The PDK used here is ASAP7 with modified .lib files: the timing, capacitance and power values were changed, while the .lef, .gds and wire RC files are unchanged. All results below are for the modified .lib, and differ from what the original PDK gives.

File: src/rtl/signed_accum.sv
// signed_accum: frame accumulator for the signed product stream.
//   Sums ACC_LEN accepted samples with saturation at ACC_W bits and reports
//   each frame result with a one-cycle valid pulse and a sticky overflow flag.
// Parameters: DIN_W (input width), ACC_W (accumulator/result width, >= DIN_W),
//   ACC_LEN (samples per frame, >= 2).
// Ports:
//   clk      - clock, rising edge
//   rst_n    - synchronous active-low reset
//   din      - signed input sample
//   din_vld  - din accepted this cycle
//   clr      - synchronous frame abort (priority over din_vld)
//   dout     - signed frame result
//   dout_vld - one-cycle pulse, dout/ovf valid
//   ovf      - saturation occurred in the reported frame
// Optional macro SIGNED_ACCUM_AVG_EN: dout is the frame sum arithmetic-shifted
//   right by log2(ACC_LEN) (floor average); ACC_LEN must be a power of two.
module signed_accum #(
  parameter int DIN_W   = 16,
  parameter int ACC_W   = 24,
  parameter int ACC_LEN = 8
) (
  input  logic             clk,
  input  logic             rst_n,
  input  logic [DIN_W-1:0] din,
  input  logic             din_vld,
  input  logic             clr,
  output logic [ACC_W-1:0] dout,
  output logic             dout_vld,
  output logic             ovf
);

  localparam int CNT_W = (ACC_LEN > 1) ? $clog2(ACC_LEN) : 1;
  localparam logic [CNT_W-1:0] LAST    = CNT_W'(ACC_LEN - 1);
  localparam logic [ACC_W-1:0] ACC_MAX = {1'b0, {(ACC_W-1){1'b1}}};
  localparam logic [ACC_W-1:0] ACC_MIN = {1'b1, {(ACC_W-1){1'b0}}};

  if (ACC_W < DIN_W) begin : g_bad_w
    $error("signed_accum: ACC_W must be >= DIN_W");
  end
  if (ACC_LEN < 2) begin : g_bad_len
    $error("signed_accum: ACC_LEN must be >= 2");
  end

`ifdef SIGNED_ACCUM_AVG_EN
  localparam int SHIFT = $clog2(ACC_LEN);
  if (ACC_LEN != (1 << SHIFT)) begin : g_bad_pow2
    $error("signed_accum: ACC_LEN must be a power of two when averaging");
  end
`endif

  logic [ACC_W:0]   din_ext;
  logic [ACC_W:0]   sum;
  logic [ACC_W-1:0] acc;
  logic [ACC_W-1:0] acc_nxt;
  logic [ACC_W-1:0] res;
  logic             sat;
  logic             sat_nxt;
  logic [CNT_W-1:0] cnt;

  always_comb begin
    din_ext = {{(ACC_W+1-DIN_W){din[DIN_W-1]}}, din};
    sum     = {acc[ACC_W-1], acc} + din_ext;
    acc_nxt = sum[ACC_W-1:0];
    sat_nxt = sat;
    if (cnt == '0) begin
      // First sample of a frame always fits since ACC_W >= DIN_W.
      acc_nxt = din_ext[ACC_W-1:0];
      sat_nxt = 1'b0;
    end else if (sum[ACC_W] != sum[ACC_W-1]) begin
      // Top two bits disagree: sum left the ACC_W range; sign bit picks the rail.
      acc_nxt = sum[ACC_W] ? ACC_MIN : ACC_MAX;
      sat_nxt = 1'b1;
    end
`ifdef SIGNED_ACCUM_AVG_EN
    res = $signed(acc_nxt) >>> SHIFT;
`else
    res = acc_nxt;
`endif
  end

  always_ff @(posedge clk) begin
    if (!rst_n) begin
      cnt      <= '0;
      acc      <= '0;
      sat      <= 1'b0;
      dout     <= '0;
      dout_vld <= 1'b0;
      ovf      <= 1'b0;
    end else begin
      dout_vld <= 1'b0;
      if (clr) begin
        cnt <= '0;
        acc <= '0;
        sat <= 1'b0;
      end else if (din_vld) begin
        acc <= acc_nxt;
        sat <= sat_nxt;
        if (cnt == LAST) begin
          cnt      <= '0;
          dout     <= res;
          ovf      <= sat_nxt;
          dout_vld <= 1'b1;
        end else begin
          cnt <= cnt + 1'b1;
        end
      end
    end
  end

endmodule

File: config.mk
export PLATFORM = asap7
export DESIGN_NAME = signed_accum
export DESIGN_NICKNAME = d
export VERILOG_FILES = /design/src/rtl/signed_accum.sv
export SDC_FILE = /design/constraint.sdc
export NUM_CORES = 1
export LEC_CHECK = 0
export ABC_AREA = 1
export BUFFER_PORTS_ARGS = -buffer_cell BUFx2_ASAP7_75t_R
export CORE_MARGIN = 1.5
export CORE_UTILIZATION = 33
export CORNER = TC
export DETAILED_ROUTE_END_ITERATION = 8
export HOLD_SLACK_MARGIN = 10.0
export MAX_ROUTING_LAYER = M5
export SETUP_SLACK_MARGIN = 50.0
export SYNTH_ARGS = -nofsm -noshare
export SYNTH_HDL_FRONTEND = slang
export SYNTH_SLANG_ARGS = --single-unit
export TC_NLDM_LIB_FILES = /design/modified/asap7sc7p5t_AO_RVT_TT_nldm_211120.lib /design/modified/asap7sc7p5t_INVBUF_RVT_TT_nldm_220122.lib /design/modified/asap7sc7p5t_OA_RVT_TT_nldm_211120.lib /design/modified/asap7sc7p5t_SIMPLE_RVT_TT_nldm_211120.lib /design/modified/asap7sc7p5t_SEQ_RVT_TT_nldm_220123.lib
export TNS_END_PERCENT = 1
File: constraint.sdc
# times in ps, capacitances in fF
create_clock -name clk -period 460 [get_ports clk]
set_input_delay 23 -clock clk [delete_from_list [all_inputs] [get_ports clk]]
set_output_delay 23 -clock clk [all_outputs]
set_load 0.5 [all_outputs]
File: asap7_excerpts/config.mk
# Excerpt of asap7/config.mk
# The design's config.mk overrides what is set with ?=.
export DONT_USE_CELLS          = *x1p*_ASAP7* *xp*_ASAP7*
export DONT_USE_CELLS          += SDF* ICG*
export PLACE_DENSITY ?= 0.60
export MIN_ROUTING_LAYER       ?= M2
export MIN_CLK_ROUTING_LAYER   ?= M4
export MAX_ROUTING_LAYER       ?= M7
File: asap7_excerpts/tech.lef
# Excerpt of asap7/lef/asap7_tech_1x_201209.lef
LAYER M1
  TYPE ROUTING ;
  DIRECTION VERTICAL ;
  PITCH 0.036 ;
  WIDTH 0.018 ;
END M1
LAYER M2
  TYPE ROUTING ;
  DIRECTION HORIZONTAL ;
  WIDTH 0.018 ;
  PITCH 0.045 0.036 ;
END M2
LAYER M3
  TYPE ROUTING ;
  DIRECTION VERTICAL ;
  PITCH 0.036 ;
  WIDTH 0.018 ;
END M3
LAYER M4
  TYPE ROUTING ;
  DIRECTION HORIZONTAL ;
  PITCH 0.048 ;
  WIDTH 0.024 ;
END M4
LAYER M5
  TYPE ROUTING ;
  DIRECTION VERTICAL ;
  PITCH 0.048 ;
  WIDTH 0.024 ;
END M5
LAYER M6
  TYPE ROUTING ;
  DIRECTION HORIZONTAL ;
  PITCH 0.064 ;
  WIDTH 0.032 ;
END M6
LAYER M7
  TYPE ROUTING ;
  DIRECTION VERTICAL ;
  PITCH 0.064 ;
  WIDTH 0.032 ;
  TYPE ROUTING ;
  DIRECTION VERTICAL ;
END M7
# Excerpt of asap7/lef/asap7sc7p5t_28_R_1x_220121a.lef
SITE asap7sc7p5t
  CLASS CORE ;
  SIZE 0.054 BY 0.270 ;
END asap7sc7p5t
File: asap7_excerpts/setRC.tcl
# Excerpt of asap7/setRC.tcl
# kohm/um and fF/um, for estimates until the routed wires are extracted.
set_layer_rc -layer M2 -resistance 4.62311E-02 -capacitance 1.84542E-01
set_layer_rc -layer M3 -resistance 3.63251E-02 -capacitance 1.53955E-01
set_layer_rc -layer M4 -resistance 2.03083E-02 -capacitance 1.89434E-01
set_layer_rc -layer M5 -resistance 1.93005E-02 -capacitance 1.71593E-01
set_layer_rc -layer M6 -resistance 1.18619E-02 -capacitance 1.76146E-01
set_layer_rc -layer M7 -resistance 1.25311E-02 -capacitance 1.47030E-01
set_wire_rc -signal -resistance 3.23151E-02 -capacitance 1.73323E-01
set_wire_rc -clock -resistance 5.13971E-02 -capacitance 1.44549E-01
File: asap7_excerpts/modified/cells.lib
/* modified .lib (not the original values) */
/* An excerpt, not the whole library; the values are the modified ones that the flow read. It holds,
   for a selection of cell families, the type with the most total area after synthesis of run 1. It
   also covers part of the worst setup path after synthesis of run 1. Delay tables are given for
   some arcs of that path, cut to the rows and columns near its slews and loads. Of an arc's
   conditions, only those that set its delay on the path are kept. The other tables are samples, cut
   to their first index points. All files have the units and conditions of the first. Everything
   else is left out. */
/* /design/modified/asap7sc7p5t_AO_RVT_TT_nldm_211120.lib (modified) */
library (asap7sc7p5t_AO_RVT_TT_nldm_211120) {
  delay_model : table_lookup;
  capacitive_load_unit (1,ff);
  leakage_power_unit : "1pW";
  time_unit : "1ps";
  voltage_unit : "1V";
  nom_voltage : 0.7;
  lu_table_template (delay_template_7x7_x1) {
    variable_1 : input_net_transition;
    variable_2 : total_output_net_capacitance;
  }
  power_lut_template (power_template_7x7_x1) {
    variable_1 : input_transition_time;
    variable_2 : total_output_net_capacitance;
  }
  cell (AOI21x1_ASAP7_75t_R) {
    area : 0.11664;
    leakage_power () {
      value : 73.6362;
    }
    pin (Y) {
      direction : output;
      function : "(!A1 * !B) + (!A2 * !B)";
      timing () {
        related_pin : "A2";
        timing_sense : negative_unate;
        timing_type : combinational;
        cell_rise (delay_template_7x7_x1) {
          index_1 ("5, 10, 20");
          index_2 ("0.36, 0.72, 1.44");
          values ( \
            "5.64241, 6.56218, 8.3728", \
            "6.5312, 7.43981, 9.27277", \
            "7.98022, 9.03443, 10.9886" \
          );
        }
      }
      internal_power () {
        related_pin : "B";
        when : "(!A1 * !A2)";
        rise_power (power_template_7x7_x1) {
          index_1 ("5, 10, 20");
          index_2 ("0.36, 0.72, 1.44");
          values ( \
            "0.256194, 0.26018, 0.265044", \
            "0.250391, 0.255349, 0.259835", \
            "0.250127, 0.250065, 0.251621" \
          );
        }
      }
    }
    pin (A1) {
      direction : input;
      capacitance : 0.923392;
      rise_capacitance : 0.912029;
      fall_capacitance : 0.923392;
    }
    pin (A2) {
      direction : input;
      capacitance : 0.79953;
      rise_capacitance : 0.79953;
      fall_capacitance : 0.798846;
    }
    pin (B) {
      direction : input;
      capacitance : 0.941527;
      rise_capacitance : 0.941527;
      fall_capacitance : 0.939892;
    }
  }
}
/* /design/modified/asap7sc7p5t_INVBUF_RVT_TT_nldm_220122.lib (modified) */
library (asap7sc7p5t_INVBUF_RVT_TT_nldm_211120) {
  lu_table_template (delay_template_7x7_x1) {
    variable_1 : input_net_transition;
    variable_2 : total_output_net_capacitance;
  }
  cell (BUFx2_ASAP7_75t_R) {
    area : 0.0729;
    leakage_power () {
      value : 103.684;
    }
    pin (Y) {
      direction : output;
      function : "A";
      timing () {
        related_pin : "A";
        timing_sense : positive_unate;
        timing_type : combinational;
        cell_rise (delay_template_7x7_x1) {
          index_1 ("5, 10");
          index_2 ("1.44, 2.88, 5.76");
          values ( \
            "11.4832, 13.7314, 17.7828", \
            "12.6886, 14.8896, 19.0152" \
          );
        }
      }
    }
    pin (A) {
      direction : input;
      capacitance : 0.400709;
      rise_capacitance : 0.400709;
      fall_capacitance : 0.400672;
    }
  }
  cell (INVx1_ASAP7_75t_R) {
    area : 0.04374;
    leakage_power () {
      value : 32.23;
    }
    pin (Y) {
      direction : output;
      function : "!A";
      timing () {
        related_pin : "A";
        timing_sense : negative_unate;
        timing_type : combinational;
        cell_fall (delay_template_7x7_x1) {
          index_1 ("10, 20, 40, 80");
          index_2 ("0.72, 1.44, 2.88, 5.76");
          values ( \
            "5.8619, 7.7213, 11.276, 18.3534", \
            "7.68064, 10.1645, 13.9853, 21.0497", \
            "10.0844, 13.5452, 18.6832, 26.6372", \
            "13.1917, 18.0256, 25.2294, 35.8283" \
          );
        }
      }
    }
    pin (A) {
      direction : input;
      capacitance : 0.68812;
      rise_capacitance : 0.68812;
      fall_capacitance : 0.687808;
    }
  }
}
/* /design/modified/asap7sc7p5t_OA_RVT_TT_nldm_211120.lib (modified) */
library (asap7sc7p5t_OA_RVT_TT_nldm_211120) {
  lu_table_template (delay_template_7x7_x1) {
    variable_1 : input_net_transition;
    variable_2 : total_output_net_capacitance;
  }
  cell (OA211x2_ASAP7_75t_R) {
    area : 0.11664;
    pin (Y) {
      direction : output;
      function : "(A1 * B * C) + (A2 * B * C)";
      timing () {
        related_pin : "B";
        timing_sense : positive_unate;
        timing_type : combinational;
        when : "(A1 * A2 * C)";
        cell_fall (delay_template_7x7_x1) {
          index_1 ("10, 20, 40");
          index_2 ("1.44, 2.88, 5.76");
          values ( \
            "24.6797, 27.3883, 31.6698", \
            "26.891, 29.5865, 33.897", \
            "31.9776, 34.6375, 38.9821" \
          );
        }
      }
    }
    pin (A1) {
      direction : input;
      capacitance : 0.380712;
      rise_capacitance : 0.376836;
      fall_capacitance : 0.380712;
    }
    pin (A2) {
      direction : input;
      capacitance : 0.403188;
      rise_capacitance : 0.402988;
      fall_capacitance : 0.403188;
    }
    pin (B) {
      direction : input;
      capacitance : 0.307173;
      rise_capacitance : 0.307173;
      fall_capacitance : 0.302288;
    }
    pin (C) {
      direction : input;
      capacitance : 0.315474;
      rise_capacitance : 0.315474;
      fall_capacitance : 0.308768;
    }
  }
  cell (OAI21x1_ASAP7_75t_R) {
    area : 0.11664;
    leakage_power () {
      value : 81.2493;
    }
    pin (Y) {
      direction : output;
      function : "(!A1 * !A2) + (!B)";
    }
    pin (A1) {
      direction : input;
      capacitance : 0.867672;
      rise_capacitance : 0.867672;
      fall_capacitance : 0.855699;
    }
    pin (A2) {
      direction : input;
      capacitance : 0.742948;
      rise_capacitance : 0.742948;
      fall_capacitance : 0.742889;
    }
    pin (B) {
      direction : input;
      capacitance : 0.975538;
      rise_capacitance : 0.973869;
      fall_capacitance : 0.975538;
    }
  }
}
/* /design/modified/asap7sc7p5t_SIMPLE_RVT_TT_nldm_211120.lib (modified) */
library (asap7sc7p5t_SIMPLE_RVT_TT_nldm_211120) {
  lu_table_template (delay_template_7x7_x1) {
    variable_1 : input_net_transition;
    variable_2 : total_output_net_capacitance;
  }
  power_lut_template (power_template_7x7_x1) {
    variable_1 : input_transition_time;
    variable_2 : total_output_net_capacitance;
  }
  cell (AND2x2_ASAP7_75t_R) {
    area : 0.08748;
    leakage_power () {
      value : 83.8802;
    }
    pin (Y) {
      direction : output;
      function : "(A * B)";
      timing () {
        related_pin : "A";
        timing_sense : positive_unate;
        timing_type : combinational;
        cell_rise (delay_template_7x7_x1) {
          index_1 ("5, 10, 20");
          index_2 ("1.44, 2.88");
          values ( \
            "19.4254, 23.0074", \
            "20.6363, 24.2075", \
            "22.944, 26.5091" \
          );
        }
      }
    }
    pin (A) {
      direction : input;
      capacitance : 0.449493;
      rise_capacitance : 0.449493;
      fall_capacitance : 0.437196;
    }
    pin (B) {
      direction : input;
      capacitance : 0.489479;
      rise_capacitance : 0.489203;
      fall_capacitance : 0.489479;
    }
  }
  cell (FAx1_ASAP7_75t_R) {
    area : 0.20412;
    leakage_power () {
      value : 86.9975;
    }
    pin (CON) {
      direction : output;
      function : "(!A * !B) + (!A * !CI) + (!B * !CI)";
    }
    pin (SN) {
      direction : output;
      function : "(A * B * !CI) + (A * !B * CI) + (!A * B * CI) + (!A * !B * !CI)";
      timing () {
        related_pin : "CI";
        timing_sense : positive_unate;
        timing_type : combinational;
        when : "(A * !B)";
        cell_rise (delay_template_7x7_x1) {
          index_1 ("5, 10, 20");
          index_2 ("0.72, 1.44, 2.88");
          values ( \
            "32.3252, 44.3861, 68.355", \
            "33.7366, 45.7699, 69.8088", \
            "36.4061, 48.7006, 72.6456" \
          );
        }
      }
    }
    pin (A) {
      direction : input;
      capacitance : 1.42503;
      rise_capacitance : 1.42217;
      fall_capacitance : 1.42503;
    }
    pin (B) {
      direction : input;
      capacitance : 1.55743;
      rise_capacitance : 1.55677;
      fall_capacitance : 1.55743;
    }
    pin (CI) {
      direction : input;
      capacitance : 1.16568;
      rise_capacitance : 1.16399;
      fall_capacitance : 1.16568;
    }
  }
  cell (NAND2x1_ASAP7_75t_R) {
    area : 0.08748;
    leakage_power () {
      value : 46.5301;
    }
    pin (Y) {
      direction : output;
      function : "(!A) + (!B)";
      timing () {
        related_pin : "B";
        timing_sense : negative_unate;
        timing_type : combinational;
        cell_rise (delay_template_7x7_x1) {
          index_1 ("10, 20");
          index_2 ("0.72, 1.44, 2.88");
          values ( \
            "7.41826, 9.61308, 13.9009", \
            "9.71513, 12.2493, 16.5356" \
          );
        }
      }
    }
    pin (A) {
      direction : input;
      capacitance : 0.960478;
      rise_capacitance : 0.960478;
      fall_capacitance : 0.925352;
    }
    pin (B) {
      direction : input;
      capacitance : 0.960621;
      rise_capacitance : 0.959178;
      fall_capacitance : 0.960621;
    }
  }
  cell (NOR2x1_ASAP7_75t_R) {
    area : 0.08748;
    leakage_power () {
      value : 31.1839;
    }
    pin (Y) {
      direction : output;
      function : "(!A * !B)";
      timing () {
        related_pin : "B";
        timing_sense : negative_unate;
        timing_type : combinational;
        cell_rise (delay_template_7x7_x1) {
          index_1 ("10, 20, 40");
          index_2 ("1.44, 2.88, 5.76");
          values ( \
            "8.78329, 12.677, 20.4294", \
            "10.9194, 14.9199, 22.6987", \
            "14.0856, 19.2238, 27.2186" \
          );
        }
      }
      internal_power () {
        related_pin : "B";
        rise_power (power_template_7x7_x1) {
          index_1 ("5, 10");
          index_2 ("0.72, 1.44, 2.88");
          values ( \
            "0.305629, 0.311618, 0.315922", \
            "0.295939, 0.305156, 0.307712" \
          );
        }
      }
    }
    pin (A) {
      direction : input;
      capacitance : 1.01137;
      rise_capacitance : 0.97338;
      fall_capacitance : 1.01137;
    }
    pin (B) {
      direction : input;
      capacitance : 1.02735;
      rise_capacitance : 1.02735;
      fall_capacitance : 1.02486;
    }
  }
  cell (OR3x1_ASAP7_75t_R) {
    area : 0.08748;
    leakage_power () {
      value : 47.4175;
    }
    pin (Y) {
      direction : output;
      function : "(A) + (B) + (C)";
      timing () {
        related_pin : "A";
        timing_sense : positive_unate;
        timing_type : combinational;
        cell_rise (delay_template_7x7_x1) {
          index_1 ("5, 10");
          index_2 ("0.72, 1.44, 2.88");
          values ( \
            "13.1717, 16.2013, 21.9589", \
            "14.8306, 17.8546, 23.6212" \
          );
        }
      }
    }
    pin (A) {
      direction : input;
      capacitance : 0.514613;
      rise_capacitance : 0.514613;
      fall_capacitance : 0.512788;
    }
    pin (B) {
      direction : input;
      capacitance : 0.481164;
      rise_capacitance : 0.471316;
      fall_capacitance : 0.481164;
    }
    pin (C) {
      direction : input;
      capacitance : 0.481413;
      rise_capacitance : 0.470647;
      fall_capacitance : 0.481413;
    }
  }
  cell (XNOR2x2_ASAP7_75t_R) {
    area : 0.16038;
    pin (Y) {
      direction : output;
      function : "(A * B) + (!A * !B)";
      timing () {
        related_pin : "A";
        timing_sense : negative_unate;
        timing_type : combinational;
        when : "!B";
        cell_fall (delay_template_7x7_x1) {
          index_1 ("20, 40, 80");
          index_2 ("1.44, 2.88");
          values ( \
            "26.2067, 28.6653", \
            "29.3762, 31.8381", \
            "33.8131, 36.2658" \
          );
        }
      }
    }
    pin (A) {
      direction : input;
      capacitance : 0.778124;
      rise_capacitance : 0.774714;
      fall_capacitance : 0.778124;
    }
    pin (B) {
      direction : input;
      capacitance : 0.752278;
      rise_capacitance : 0.752278;
      fall_capacitance : 0.668616;
    }
  }
  cell (XOR2x2_ASAP7_75t_R) {
    area : 0.16038;
    leakage_power () {
      value : 102.897;
    }
    pin (Y) {
      direction : output;
      function : "(A * !B) + (!A * B)";
    }
    pin (A) {
      direction : input;
      capacitance : 0.73667;
      rise_capacitance : 0.671318;
      fall_capacitance : 0.73667;
    }
    pin (B) {
      direction : input;
      capacitance : 0.777625;
      rise_capacitance : 0.777625;
      fall_capacitance : 0.77147;
    }
  }
}
/* /design/modified/asap7sc7p5t_SEQ_RVT_TT_nldm_220123.lib (modified) */
library (asap7sc7p5t_SEQ_RVT_TT_nldm_220123) {
  lu_table_template (delay_template_7x7) {
    variable_1 : input_net_transition;
    variable_2 : total_output_net_capacitance;
  }
  power_lut_template (passive_power_template_7x1) {
    variable_1 : input_transition_time;
  }
  cell (DFFHQNx1_ASAP7_75t_R) {
    area : 0.2916;
    leakage_power () {
      value : 103.382;
    }
    pin (QN) {
      direction : output;
      function : "IQN";
      timing () {
        related_pin : "CLK";
        timing_sense : non_unate;
        timing_type : rising_edge;
        cell_rise (delay_template_7x7) {
          index_1 ("5, 10");
          index_2 ("1.44, 2.88");
          values ( \
            "35.1958, 40.5925", \
            "36.373, 41.7709" \
          );
        }
      }
    }
    pin (CLK) {
      direction : input;
      capacitance : 0.512715;
      rise_capacitance : 0.512424;
      fall_capacitance : 0.512715;
      internal_power () {
        when : "(!D * !QN)";
        fall_power (passive_power_template_7x1) {
          index_1 ("5, 10");
          values ( \
            "0.550884, 0.547589" \
          );
        }
      }
    }
    pin (D) {
      direction : input;
      capacitance : 0.603528;
      rise_capacitance : 0.603528;
      fall_capacitance : 0.600162;
    }
    ff (IQN,IQNN) {
      clocked_on : "CLK";
      next_state : "!D";
    }
  }
}
Results with the modified .lib:
Yosys cells after proc, flatten, opt, wreduce, memory -nomap -nowiden --
Cells that the tools add are included.
Storage, ports and cells: bits in registers 54, output and inout bits 26
Operators by class: add/sub/neg operators 2, eq/ne operators 2, muxes and demuxes 7, bitwise gates (word level) 3, reduce and logical (&&, ||, !) cells 4
Operator list (number):
- $mux W24 | 3
- $add A24 B16 Y25 | 1
- $add A3 B1 Y3 const B | 1
- $eq A3 B3 Y1 const B | 1
- $logic_not A3 Y1 | 1
- $mux W1 | 3
- $mux W3 | 1
- $not A1 Y1 | 3
- $reduce_and A3 Y1 | 1
- $reduce_or A3 Y1 | 1
- $reduce_or A2 Y1 | 1
- $ne A1 B1 Y1 | 1

Logic depth before layout (Yosys ltp) --
Gate-level depths: netlist of run 1.
depth in word-level cells 4, gate-level depth with buffers 19

Worst setup path before layout of run 1 --
OpenSTA, ideal clock, no wires.
path type register to register, start point register acc[13], end point register acc[1], library setup time 12.2 ps, arrival time 321.0 ps, required time 447.8 ps, setup slack 126.7 ps, cell stages (with the launch flop) 19, buffers on the path 1, period minus slack after synthesis 333.3 ps, cell sequence DFFHQNx1 > XNOR2x2 > INVx1 > NOR2x1 > NAND2x1 > NOR2x1 > INVx1 > OAI21x1 > AOI21x1 > OA211x2 > BUFx2 > FAx1 > INVx1 > NOR2x1 > INVx1 > NOR2x1 > INVx1 > OA211x2 > AOI21x1
On the way: longest elaborated chain between the ends 4, elaborated cells between the ends (all ways) 5, those cells by class add/sub (1); eq/ne (1); mux (3)
RTL lines:
- start, declared | RTL line 53 | logic [ACC_W-1:0] acc;
- start signal, assigned | RTL line 96 | acc <= acc_nxt;
- $add A24 B16 Y25 (*) | RTL line 62 | sum = {acc[ACC_W-1], acc} + din_ext;
- $mux W24 or $ne A1 B1 Y1 (tied branches) | RTL line 71, 69
- $mux W24 (*) | RTL line 69 | end else if (sum[ACC_W] != sum[ACC_W-1]) begin
- $mux W24 (*) | RTL line 65 | if (cnt == '0) begin
Every way passes the cells marked *; elsewhere a longest branch is shown, timed or not. A chain may end at the register's enable or synchronous reset.

Final worst setup path of run 1 --
start point register acc[13], end point register acc[12]
Same word-level chain as after synthesis.

Use of the excerpt's cells after synthesis of run 1 --
Instances and area:
- DFFHQNx1 | number 54, area of all instances 15.746 sq um
- AOI21x1 | number 92, area of all instances 10.731 sq um
- NOR2x1 | number 56, area of all instances 4.899 sq um
- INVx1 | number 97, area of all instances 4.243 sq um
- XOR2x2 | number 24, area of all instances 3.849 sq um
- NAND2x1 | number 40, area of all instances 3.499 sq um
- OAI21x1 | number 26, area of all instances 3.033 sq um
- XNOR2x2 | number 16, area of all instances 2.566 sq um
- BUFx2 | number 20, area of all instances 1.458 sq um
- FAx1 | number 2, area of all instances 0.408 sq um
- AND2x2 | number 4, area of all instances 0.350 sq um
- OA211x2 | number 3, area of all instances 0.350 sq um
- OR3x1 | number 3, area of all instances 0.262 sq um
- other types (14) | number 115, area of all instances 11.708 sq um
- total | number 552, area of all instances 63.102 sq um

Worst setup path after synthesis of run 1, arc by arc --
OpenSTA, ideal clock, no wires.
Launch: path type register to register, clock arrival at the launching flip-flop 0.0 ps
Arcs:
- DFFHQNx1 | pins CLK -> QN, edges rise -> rise, input slew 0.0 ps, fanout 3, output load 2.22 fF, arc delay 36.9 ps, arrival at the output 36.9 ps
- XNOR2x2 | pins A -> Y, edges rise -> fall, input slew 21.4 ps, fanout 2, output load 1.14 fF, arc delay 25.9 ps, arrival at the output 62.9 ps
- INVx1 | pins A -> Y, edges fall -> rise, input slew 7.5 ps, fanout 3, output load 2.83 fF, arc delay 12.4 ps, arrival at the output 75.2 ps
- NOR2x1 | pins B -> Y, edges rise -> fall, input slew 20.6 ps, fanout 3, output load 2.57 fF, arc delay 13.1 ps, arrival at the output 88.3 ps
- NAND2x1 | pins B -> Y, edges fall -> rise, input slew 15.7 ps, fanout 2, output load 1.90 fF, arc delay 12.5 ps, arrival at the output 100.8 ps
- NOR2x1 | pins B -> Y, edges rise -> fall, input slew 17.7 ps, fanout 2, output load 1.61 fF, arc delay 10.1 ps, arrival at the output 110.9 ps
- INVx1 | pins A -> Y, edges fall -> rise, input slew 12.0 ps, fanout 1, output load 0.74 fF, arc delay 7.1 ps, arrival at the output 118.0 ps
- OAI21x1 | pins A2 -> Y, edges rise -> fall, input slew 8.0 ps, fanout 1, output load 0.80 fF, arc delay 6.0 ps, arrival at the output 124.0 ps
- AOI21x1 | pins A2 -> Y, edges fall -> rise, input slew 7.3 ps, fanout 2, output load 1.34 fF, arc delay 8.5 ps, arrival at the output 132.5 ps
- OA211x2 | pins A1 -> Y, edges rise -> rise, input slew 12.1 ps, fanout 1, output load 0.40 fF, arc delay 16.8 ps, arrival at the output 149.3 ps
- BUFx2 | pins A -> Y, edges rise -> rise, input slew 6.6 ps, fanout 1, output load 1.16 fF, arc delay 11.4 ps, arrival at the output 160.8 ps
- FAx1 | pins CI -> SN, edges rise -> rise, input slew 6.4 ps, fanout 2, output load 1.72 fF, arc delay 49.4 ps, arrival at the output 210.1 ps
- INVx1 | pins A -> Y, edges rise -> fall, input slew 56.8 ps, fanout 1, output load 1.02 fF, arc delay 13.1 ps, arrival at the output 223.2 ps
- NOR2x1 | pins B -> Y, edges fall -> rise, input slew 14.7 ps, fanout 2, output load 1.72 fF, arc delay 10.5 ps, arrival at the output 233.8 ps
- INVx1 | pins A -> Y, edges rise -> fall, input slew 14.2 ps, fanout 3, output load 2.43 fF, arc delay 11.3 ps, arrival at the output 245.0 ps
- NOR2x1 | pins A -> Y, edges fall -> rise, input slew 14.6 ps, fanout 9, output load 5.95 fF, arc delay 22.7 ps, arrival at the output 267.7 ps
- INVx1 | pins A -> Y, edges rise -> fall, input slew 38.6 ps, fanout 7, output load 2.95 fF, arc delay 18.5 ps, arrival at the output 286.3 ps
- OA211x2 | pins B -> Y, edges fall -> fall, input slew 21.2 ps, fanout 2, output load 1.60 fF, arc delay 27.5 ps, arrival at the output 313.8 ps
- AOI21x1 | pins A2 -> Y, edges fall -> rise, input slew 10.8 ps, fanout 1, output load 0.60 fF, arc delay 7.3 ps, arrival at the output 321.0 ps
End of the path: arrival time 321.0 ps, required time 447.8 ps, setup slack 126.7 ps

Results with the modified .lib:
==> impl_metrics.json, run 1 <==
{
  "rsz0062_at_grt": "no",
  "cts_hold_buf": 7,
  "tns_ps": 0,
  "postCtsSetupBuffers": 0,
  "crit_buf_inv": 5,
  "path_class": "register to register",
  "first_pass_iters": 4,
  "finalWirelength_mm": 1.37,
  "period_share_pct": 78.6,
  "ioPinCount": 46,
  "grt_pass1_wl_mm": 2.22,
  "yosys-top-cells-area": "DFFHQNx1 25%, AOI21x1 17%, AO21x1 9.7%, NOR2x1 7.8%, INVx1 6.7%",
  "grtUsagem2_pct": 14.0,
  "cp_slowest_cell": "FAx1",
  "grt_pass1_vias": 4579,
  "area_growth_syn_to_layout_pct": 8.94,
  "startpoint_type": "register",
  "fin_area_um2": 68.7,
  "path_max_fanout": 9,
  "fmax_mhz": 2760,
  "combinationalPowerShare_pct": 30.6,
  "leakage_uw": 0.0305,
  "p_sw_uw": 110,
  "grt-ovfl-total": 0,
  "powerDensity_nw_per_um2": 4670,
  "ys_seq_area_share_pct": 25.0,
  "busiest_layer": "M2",
  "critPathCaptureType": "register",
  "syn_avg_cell_area_um2": 0.114,
  "coreArea_um2": 186,
  "maxCapViolations": 0,
  "seqPwrFrac_pct": 43.8,
  "worst_slack_ps": 98.2,
  "final_nets": 609,
  "cp.required_ps": 497,
  "run_status": "complete, no violations",
  "cts-root-buf": "BUFx4",
  "pre_cts_slack_ps": 99.0,
  "rows": 50,
  "htreeDepth": 2,
  "netSwitchingFraction_pct": 34.4,
  "yosysWarnings": 1,
  "hold-worst-slack_ps": 13.8,
  "cts_tree": "done",
  "drt_iter0_drc": 34,
  "postSynthCellCount": 552,
  "synth_top_cell_area_share_pct": 25.0,
  "dieHeight_um": 16.8,
  "period_minus_slack_ps": 362,
  "setup_violations": 0,
  "place_congestion": 0.609,
  "die-width_um": 16.8,
  "final_max_slew_viol_count": 0,
  "grt_usage_pct": 7.81,
  "max_stage_delay_ps": 56,
  "vias": 4580,
  "place_hpwl_mm": 1.07,
  "syn_area_um2": 63.1,
  "clock_power_share_pct": 25.6,
  "ant_nets": 0,
  "tightest_slew_ps": 138,
  "diodes": 0,
  "die-area_um2": 283,
  "intPower_uw": 210,
  "m4_usage_pct": 1.16,
  "grt_max_degree": 29,
  "routedWlPerCell_um": 1.99,
  "relSlewSlack_pct": 57.0,
  "cts.sinks": 54,
  "synth_top_area_cell": "DFFHQNx1",
  "cts_buffers": 5,
  "hp-class": "primary input to register",
  "cts_resized": 0,
  "cpMostUsedCell": "INVx1",
  "placed_cell_area_um2": 67.4,
  "hold_viol": 0,
  "ir_worst_vdd_v": 0.00137,
  "critPathArrivalTime_ps": 399,
  "io_buffers": 45,
  "ys_ff_latch": 54,
  "syn_nets": 574,
  "drive_gt1_share_pct": 22.3,
  "cp_cell_sequence": "XNOR2x2 > INVx1 > NOR2x1 > NAND2x1 > NOR2x1 > INVx1 > OAI21x1 > AOI21x1 > OA211x2 > FAx1 > INVx1 > NOR2x1 > INVx1 > NOR2x1 > INVx1 > OA21x2 > OA21x2 > AOI21x1",
  "skew_ps": 3.94,
  "m3_usage_pct": 12.0,
  "drc": 0,
  "start_util_pct": 33.9,
  "cts.path.max_buffers": 2,
  "avgViaCountPerCell": 6.66,
  "synth_cell_type_count": 27,
  "path_clk_slew_ps": 23,
  "cp_top_family": "buffers and inverters",
  "clock_latency_ps": 41
}
## cells in the final DEF, fill, tap and decap left out, types with 17 or more instances in the layout
cell      instances
BUFx2            52
AOI21x1          92
AO21x1           70
NOR2x1           56
OA21x2           17
XOR2x2           24
OAI21x1          26
INVx1            97
NAND2x1          40
DFFHQNx1         54
## worst register-to-register path: stages (launching register included)
cell and delay (ps):
DFFHQNx1 43, XNOR2x2 26, INVx1 14, NOR2x1 15, NAND2x1 14, NOR2x1 11, INVx1 8, OAI21x1 6
AOI21x1 9, OA211x2 19, FAx1 56, INVx1 16, NOR2x1 11, INVx1 13, NOR2x1 25, INVx1 31
OA21x2 19, OA21x2 16, AOI21x1 6
## layer usage
metal  wire (um)  up-vias
M7             0        -
M6             0        0
M5            62        0
M4            72       49
M3           656      173
M2           575     2522
M1             -     1836
## stage by stage
stage | utilization, % | std cells | power, uW
3_5_place_dp | 36.2 | 673 | 243
4_1_cts | 37.0 | 688 | 323
2_1_floorplan | - | 552 | 231
3_3_place_gp | 36.2 | 673 | 242
6_report | 37.0 | 688 | 321
5_1_grt | 37.0 | 688 | 333
## cell type report
class | instances | area, um^2
multi-input cells | 372 | 40.9
inverters | 101 | 4.48
clock buffers | 6 | 0.714
flip-flops and latches | 54 | 15.7
well taps | 100 | 2.92
fillers | 957 | 117
clock inverters | 2 | 0.146
repair buffers | 53 | 3.88
## worst paths after layout
kind	from	endpoint	slack [ps]	cells after the start
min	clr	cnt[1]	14	3
max reg2reg	acc[13]	acc[12]	98	18
min reg2reg	sat	sat	41	2
max	acc[13]	acc[12]	98	18
## sequential cells by signal (all words and copies together) (netlist names)
register	flops
acc	24
ovf	1
cnt	3
dout	24
dout_vld	1
sat	1
## Yosys cell counts, drive strengths merged
library cell	instances
NOR3	1
AOI22	1
INV	101
XOR2	24
OA211	3
AOI21	92
AND2	4
NAND3	1
AND3	3
OR3	3
AOI221	6
XNOR2	19
AO21	70
OA22	1
OAI21	26
NOR2	57
FA	2
NAND2	40
BUF	25
OAI22	2
DFFHQN	54
OA21	17
## cells by family (layout without fill, tap and decap cells)
logic type	after synthesis	after routing	synth area share, %
AOI/OAI and AO/OA	218	218	37.7
buffers and inverters	126	162	10.3
adders and majority gates	2	2	0.647
DFF	54	54	25.0
xor gates and xnor gates	43	43	11.0
and+or+nand+nor	109	109	15.4
## power groups by stage
stage / clock network, uW / registers, uW / logic [uW]
after floorplan: 0 / 145 / 86.5
after global placement: 0 / 146 / 96.6
after detailed placement: 0 / 146 / 97.2
after CTS: 84.2 / 140 / 98.6
after global routing: 88.2 / 141 / 104
final: 82.1 / 140 / 98.3
(Power assumes the default switching activity.)
==> run 2: changes to the inputs <==
--- a/config.mk
+++ b/config.mk
@@ -5,7 +5,7 @@
 export SDC_FILE = /design/constraint.sdc
 export NUM_CORES = 1
 export LEC_CHECK = 0
-export ABC_AREA = 1
+export ABC_AREA = 0
 export BUFFER_PORTS_ARGS = -buffer_cell BUFx2_ASAP7_75t_R
 export CORE_MARGIN = 1.5
 export CORE_UTILIZATION = 33
==> constraint.sdc (replaced) <==
# times in ps, capacitances in fF
create_clock -name clk -period 333 [get_ports clk]
set_input_delay 16.65 -clock clk [delete_from_list [all_inputs] [get_ports clk]]
set_output_delay 16.65 -clock clk [all_outputs]
set_load 0.5 [all_outputs]
Results with the modified .lib:
==> run 2 against run 1 <==
Against the previous run: the run now ends with setup timing unresolved; via count rose by 17%; design area is 11% higher; die area increased by 4.2%; critical path type unchanged.
==> impl_metrics.json, run 2 <==
{
  "grt_pass1_vias": 5073,
  "powerDensity_nw_per_um2": 6100,
  "drt_iter0_drc": 132,
  "die-area_um2": 295,
  "area_growth_syn_to_layout_pct": 14.8,
  "ir_worst_vdd_v": 0.00177,
  "die-width_um": 17.2,
  "max_stage_delay_ps": 41,
  "yosysWarnings": 1,
  "rsz0062_at_grt": "yes",
  "startpoint_type": "register",
  "drc": 0,
  "register_area_um2": 15.7,
  "syn_nets": 602,
  "postSynthCellCount": 580,
  "cpMostUsedCell": "OR4x1",
  "path_class": "register to register",
  "grt_pass1_wl_mm": 2.53,
  "period_share_pct": 115,
  "ant_nets": 0,
  "synth_cell_type_count": 41,
  "ioPinCount": 46,
  "cts_buffers": 5,
  "worstSetupStartpoint": "acc[5]",
  "fmax_mhz": 2610,
  "place_congestion": 0.620,
  "cts_tree": "done",
  "coreArea_um2": 199,
  "final_nets": 666,
  "synthArstFlopShare_pct": 0,
  "final_max_slew_viol_count": 0,
  "final_common_cell": "BUFx3",
  "multi_input_area_um2": 41.5,
  "leakage_uw": 0.0439,
  "ys_ff_latch": 54,
  "setup_violations": 48,
  "run_status": "finished with violations",
  "grt_max_degree": 38,
  "hold_viol": 0,
  "syn_avg_cell_area_um2": 0.114,
  "htreeDepth": 2,
  "cts.sinks": 54,
  "fillers": 1004,
  "tns_ps": -1690,
  "routedWlPerCell_um": 2.12,
  "cp_top_family": "simple AND/OR/NAND/NOR gates",
  "cp.required_ps": 370,
  "cts.path.max_buffers": 2,
  "worst_slack_ps": -50.5,
  "maxCapViolations": 0,
  "diodes": 0,
  "period_minus_slack_ps": 384,
  "avgViaCountPerCell": 7.14,
  "final_cell_mix": "82 x BUFx3, 68 x INVx1, 54 x DFFHQNx1",
  "dieHeight_um": 17.2,
  "yosysMostFrequentCell": "BUFx2",
  "critPathArrivalTime_ps": 421,
  "reg_top3": "acc x24, dout x24, cnt x3",
  "drive_gt1_share_pct": 47.6,
  "netSwitchingFraction_pct": 31.8,
  "rows": 52,
  "cts-root-buf": "BUFx4",
  "synth_top_area_cell": "DFFHQNx1",
  "finalWirelength_mm": 1.59,
  "pre_cts_slack_ps": -49.3,
  "yosys-top-cells-area": "DFFHQNx1 24%, BUFx2 8.0%, OA211x2 7.9%, XNOR2x2 6.0%, NAND2x1 5.7%",
  "cp_cell_sequence": "XNOR2x1 > AND2x4 > AND3x1 > AO21x2 > AND3x4 > OAI21x1 > AO32x1 > OR4x1 > AO21x1 > FAx1 > BUFx3 > OA21x2 > AND5x2 > OR4x1 > OA211x2",
  "clock_latency_ps": 42,
  "tightest_slew_ps": 83.0,
  "critPathCaptureType": "register",
  "start_util_pct": 33.4,
  "min-delay-start": "rst_n",
  "combinationalPowerShare_pct": 34.6,
  "clock_power_share_pct": 24.0,
  "placed_cell_area_um2": 74.7,
  "vias": 5348,
  "intPower_uw": 317,
  "fin_area_um2": 76.1,
  "grt_usage_pct": 8.46,
  "synth_top_cell_area_share_pct": 23.7,
  "io_buffers": 45,
  "ys_seq_area_share_pct": 23.7,
  "path_max_fanout": 6,
  "seqPwrFrac_pct": 41.4,
  "synthTopCellsByCount": "73 x BUFx2, 69 x INVx1, 54 x DFFHQNx1",
  "place_hpwl_mm": 1.22,
  "violations": "setup timing",
  "cp_slowest_cell": "DFFHQNx1",
  "skew_ps": 4.58,
  "relSlewSlack_pct": 74.1,
  "synth_ff_type": "DFFHQNx1",
  "postCtsSetupBuffers": 0,
  "path_clk_slew_ps": 24,
  "grt-ovfl-total": 0,
  "r2r_start": "acc[5]",
  "hp-class": "primary input to register",
  "p_sw_uw": 148,
  "first_pass_iters": 4,
  "syn_area_um2": 66.3,
  "crit_buf_inv": 1
}
## run 2: cell count changes in the layout (fill, tap and decap cells not counted), sizes merged, moves of 25 or more
cell,change
INV,-29
NOR2,-45
AOI21,-81
OA211,+42
AND2,+25
AO21,-37
AND3,+29
BUF,+86
## run 2: cell families (layout without fill, tap and decap cells)
| kind of cell | count (synthesis) | after routing | share of synthesized area (%) |
|---|---|---|---|
| XOR/XNOR | 31 | 31 | 7.54 |
| flip-flops | 54 | 54 | 23.7 |
| AO/OA/AOI/OAI | 166 | 167 | 29.3 |
| buffers and inverters | 155 | 219 | 14.5 |
| AND/OR/NAND/NOR | 167 | 167 | 23.2 |
| adder cells (fa/ha/maj) | 7 | 7 | 1.60 |
## run 2: final timing paths
kind / to / slack (ps) / cells after the start
setup reg to reg: acc[17] / -51 / 15
hold reg to reg: dout[10] / 38 / 1
setup / recovery: acc[17] / -51 / 15
hold / removal: dout[20] / 15 / 2
## run 2: per-layer routing
metal / track usage, % / routed length [um] / vias up
M7: - / 0 / -
M6: - / 0 / 0
M5: 1.78 / 43 / 0
M4: 1.22 / 120 / 41
M3: 13.4 / 773 / 291
M2: 15.1 / 647 / 2927
M1: - / - / 2089
## run 2: power by group through the flow
| stage | sequential, uW | clock, uW | combinational (uW) |
|---|---|---|---|
| floorplan | 199 | 0 | 120 |
| global placement | 200 | 0 | 156 |
| detailed placement | 200 | 0 | 157 |
| CTS | 192 | 112 | 160 |
| global route | 192 | 118 | 168 |
| finish | 192 | 111 | 161 |
## run 2: area by class of cell
class / count / share of cell area [%]
clock buffer: 6 / 0.824
timing repair buffer: 139 / 15.6
sequential: 54 / 20.7
tap: 104 / 3.98
clock inverter: 2 / 0.211
multi-input combinational: 372 / 54.5
inverter: 72 / 4.23
## run 2: timing repair
action                                  4_1_cts  5_1_grt
resized for setup                             2        3
hold buffers                                  4        0
endpoints found under the hold margin         9        0
endpoints found under the setup margin       50       50
cloned                                        1        0
pin swaps                                    17        4
## run 2: metrics by stage
stage	util [%]	std cells	hold slack [ps]	total power, uW
final	38.3	749	14.9	464
after global routing	38.3	749	14.9	479
after CTS	38.2	749	13.9	464
after detailed placement	37.6	736	39.0	357
after global placement	37.6	736	39.0	356
after floorplan	-	580	29.3	319
==> run 3: changes to the inputs <==
==> constraint.sdc (replaced) <==
# times in ps, capacitances in fF
create_clock -name clk -period 333 [get_ports clk]
set_input_delay 49.95 -clock clk [delete_from_list [all_inputs] [get_ports clk]]
set_output_delay 49.95 -clock clk [all_outputs]
set_load 0.5 [all_outputs]
Results with the modified .lib:
==> run 3 against run 2 <==
Against the previous run: the flow still finishes with violations (setup timing); global-route usage shrank 0.089 points; via count is the same; hold slack gained 15 ps; clock-buffer cell count is the same; critical path depth grew 1; first-iteration DRC count grew 33%; maximum frequency shrank 1.2%; setup slack lost 4.6 ps; non-clock buffer count grew 4; largest power group unchanged.
==> impl_metrics.json, run 3 (synthesis gave the netlist of run 2 again) <==
{
  "run_status": "finished with violations",
  "violations": "setup timing",
  "reg_top3": "acc x24, dout x24, cnt x3",
  "critPathCaptureType": "register",
  "path_class": "register to register",
  "seqPwrFrac_pct": 40.2,
  "first_pass_iters": 4,
  "leakage_uw": 0.0445,
  "finalWirelength_mm": 1.59,
  "vias": 5348,
  "diodes": 0,
  "rows": 52,
  "p_total_uw": 478,
  "netSwitchingFraction_pct": 31.3,
  "wl_m4_um": 119,
  "final_cell_mix": "92 x BUFx3, 69 x INVx1, 54 x DFFHQNx1",
  "final_common_cell": "BUFx3",
  "routedWlPerCell_um": 2.10,
  "grt_usage_pct": 8.37,
  "clock_latency_ps": 41,
  "cts_buffers": 5,
  "fmax_mhz": 2580,
  "startpoint_type": "register",
  "worst_slack_ps": -55.1,
  "hp-class": "primary input to register",
  "place_hpwl_mm": 1.20,
  "hold_viol": 0,
  "ir_worst_vdd_v": 0.00179,
  "tightest_slew_ps": 86.0,
  "grt_pass1_wl_mm": 2.51,
  "area_growth_syn_to_layout_pct": 15.9,
  "intPower_uw": 329,
  "drt_iter0_drc": 176,
  "start_util_pct": 33.4,
  "cts_hold_buf": 0,
  "grt_pass1_vias": 5134,
  "relSlewSlack_pct": 73.1,
  "pre_cts_slack_ps": -79.1,
  "powerDensity_nw_per_um2": 6220,
  "die-area_um2": 295,
  "period_share_pct": 117,
  "tns_ps": -2000,
  "htreeDepth": 2,
  "setup_violations": 48,
  "ioPinCount": 46,
  "wl_m3_um": 766,
  "cts.sinks": 54,
  "cts-root-buf": "BUFx4",
  "coreArea_um2": 199,
  "rsz0062_at_grt": "yes",
  "period_minus_slack_ps": 388,
  "cts.path.max_buffers": 2,
  "grt-ovfl-total": 0,
  "drt-m2-wl_um": 656,
  "skew_ps": 3.05,
  "drc": 0,
  "critPathArrivalTime_ps": 426,
  "p_sw_uw": 150,
  "cp.required_ps": 371,
  "path_max_fanout": 7,
  "hold-worst-slack_ps": 29.9,
  "clock_power_share_pct": 25.0,
  "fin_area_um2": 76.9,
  "drive_gt1_share_pct": 48.1,
  "combinationalPowerShare_pct": 34.8,
  "place_congestion": 0.616,
  "cts_tree": "done",
  "die-width_um": 17.2,
  "io_buffers": 45,
  "final_max_slew_viol_count": 0,
  "placed_cell_area_um2": 74.7,
  "dieHeight_um": 17.2,
  "avgViaCountPerCell": 7.10,
  "final_nets": 670,
  "grt_max_degree": 38,
  "ant_nets": 0,
  "path_clk_slew_ps": 22,
  "maxCapViolations": 0,
  "r2r_slack_ps": -55
}
run 3: cell types whose count changed in the layout (fill, tap and decap cells not counted), sizes merged:
cell / delta
BUF: +4
run 3: area by class of cell:
cell class / instances / area (um^2)
Fill cell: 993 / 122
Multi-Input combinational cell: 372 / 41.8
Sequential cell: 54 / 15.7
Timing Repair Buffer: 143 / 12.2
Inverter: 72 / 3.21
Tap cell: 104 / 3.03
Clock buffer: 6 / 0.714
Clock inverter: 2 / 0.204
run 3: through the flow:
| step | std cells | utilization [%] |
|---|---|---|
| detailed placement | 738 | 37.6 |
| CTS | 753 | 38.6 |
| global route | 753 | 38.7 |
| finish | 753 | 38.7 |
| floorplan | 580 | - |
| global placement | 738 | 37.6 |
run 3: per-layer routing:
| layer | track usage (%) | part of all wire (%) | vias up |
|---|---|---|---|
| M2 | 15.0 | 41 | 2953 |
| M5 | 1.69 | 2.7 | 0 |
| M1 | - | - | 2097 |
| M6 | - | 0 | 0 |
| M3 | 13.0 | 48 | 261 |
| M4 | 1.44 | 7.5 | 37 |
| M7 | - | 0 | - |
run 3: timing repair:
item,4_1_cts,5_1_grt
pin swaps,24,9
setup endpoints to repair,50,50
setup buffers,6,0
cloned,1,0
resized for setup,9,4
run 3: critical path, cell delays in order (launching register included):
cell	delay [ps]
DFFHQNx1	41
XNOR2x2	23
AND2x4	18
AND3x1	22
AO21x2	15
AND3x4	27
OAI21x1	7
AO32x1	20
OR4x1	31
AO21x1	17
FAx1	34
BUFx3	20
OAI21x1	23
OR3x1	23
AOI21x1	7
OR4x1	31
OA211x2	25
run 3: power by group through the flow:
stage	Sequential [uW]	Clock, uW	Combinational, uW
floorplan	199	0	121
global route	193	128	173
CTS	192	122	165
finish	192	120	166
detailed placement	200	0	158
global placement	200	0	157
run 3: final timing paths:
path | startpoint | to | depth (start not counted)
worst max-delay path | acc[6] | acc[17] | 16
worst min-delay path | din_vld | acc[13] | 2
worst max register to register | acc[6] | acc[17] | 16
worst min register to register | dout[10] | dout[10] | 1
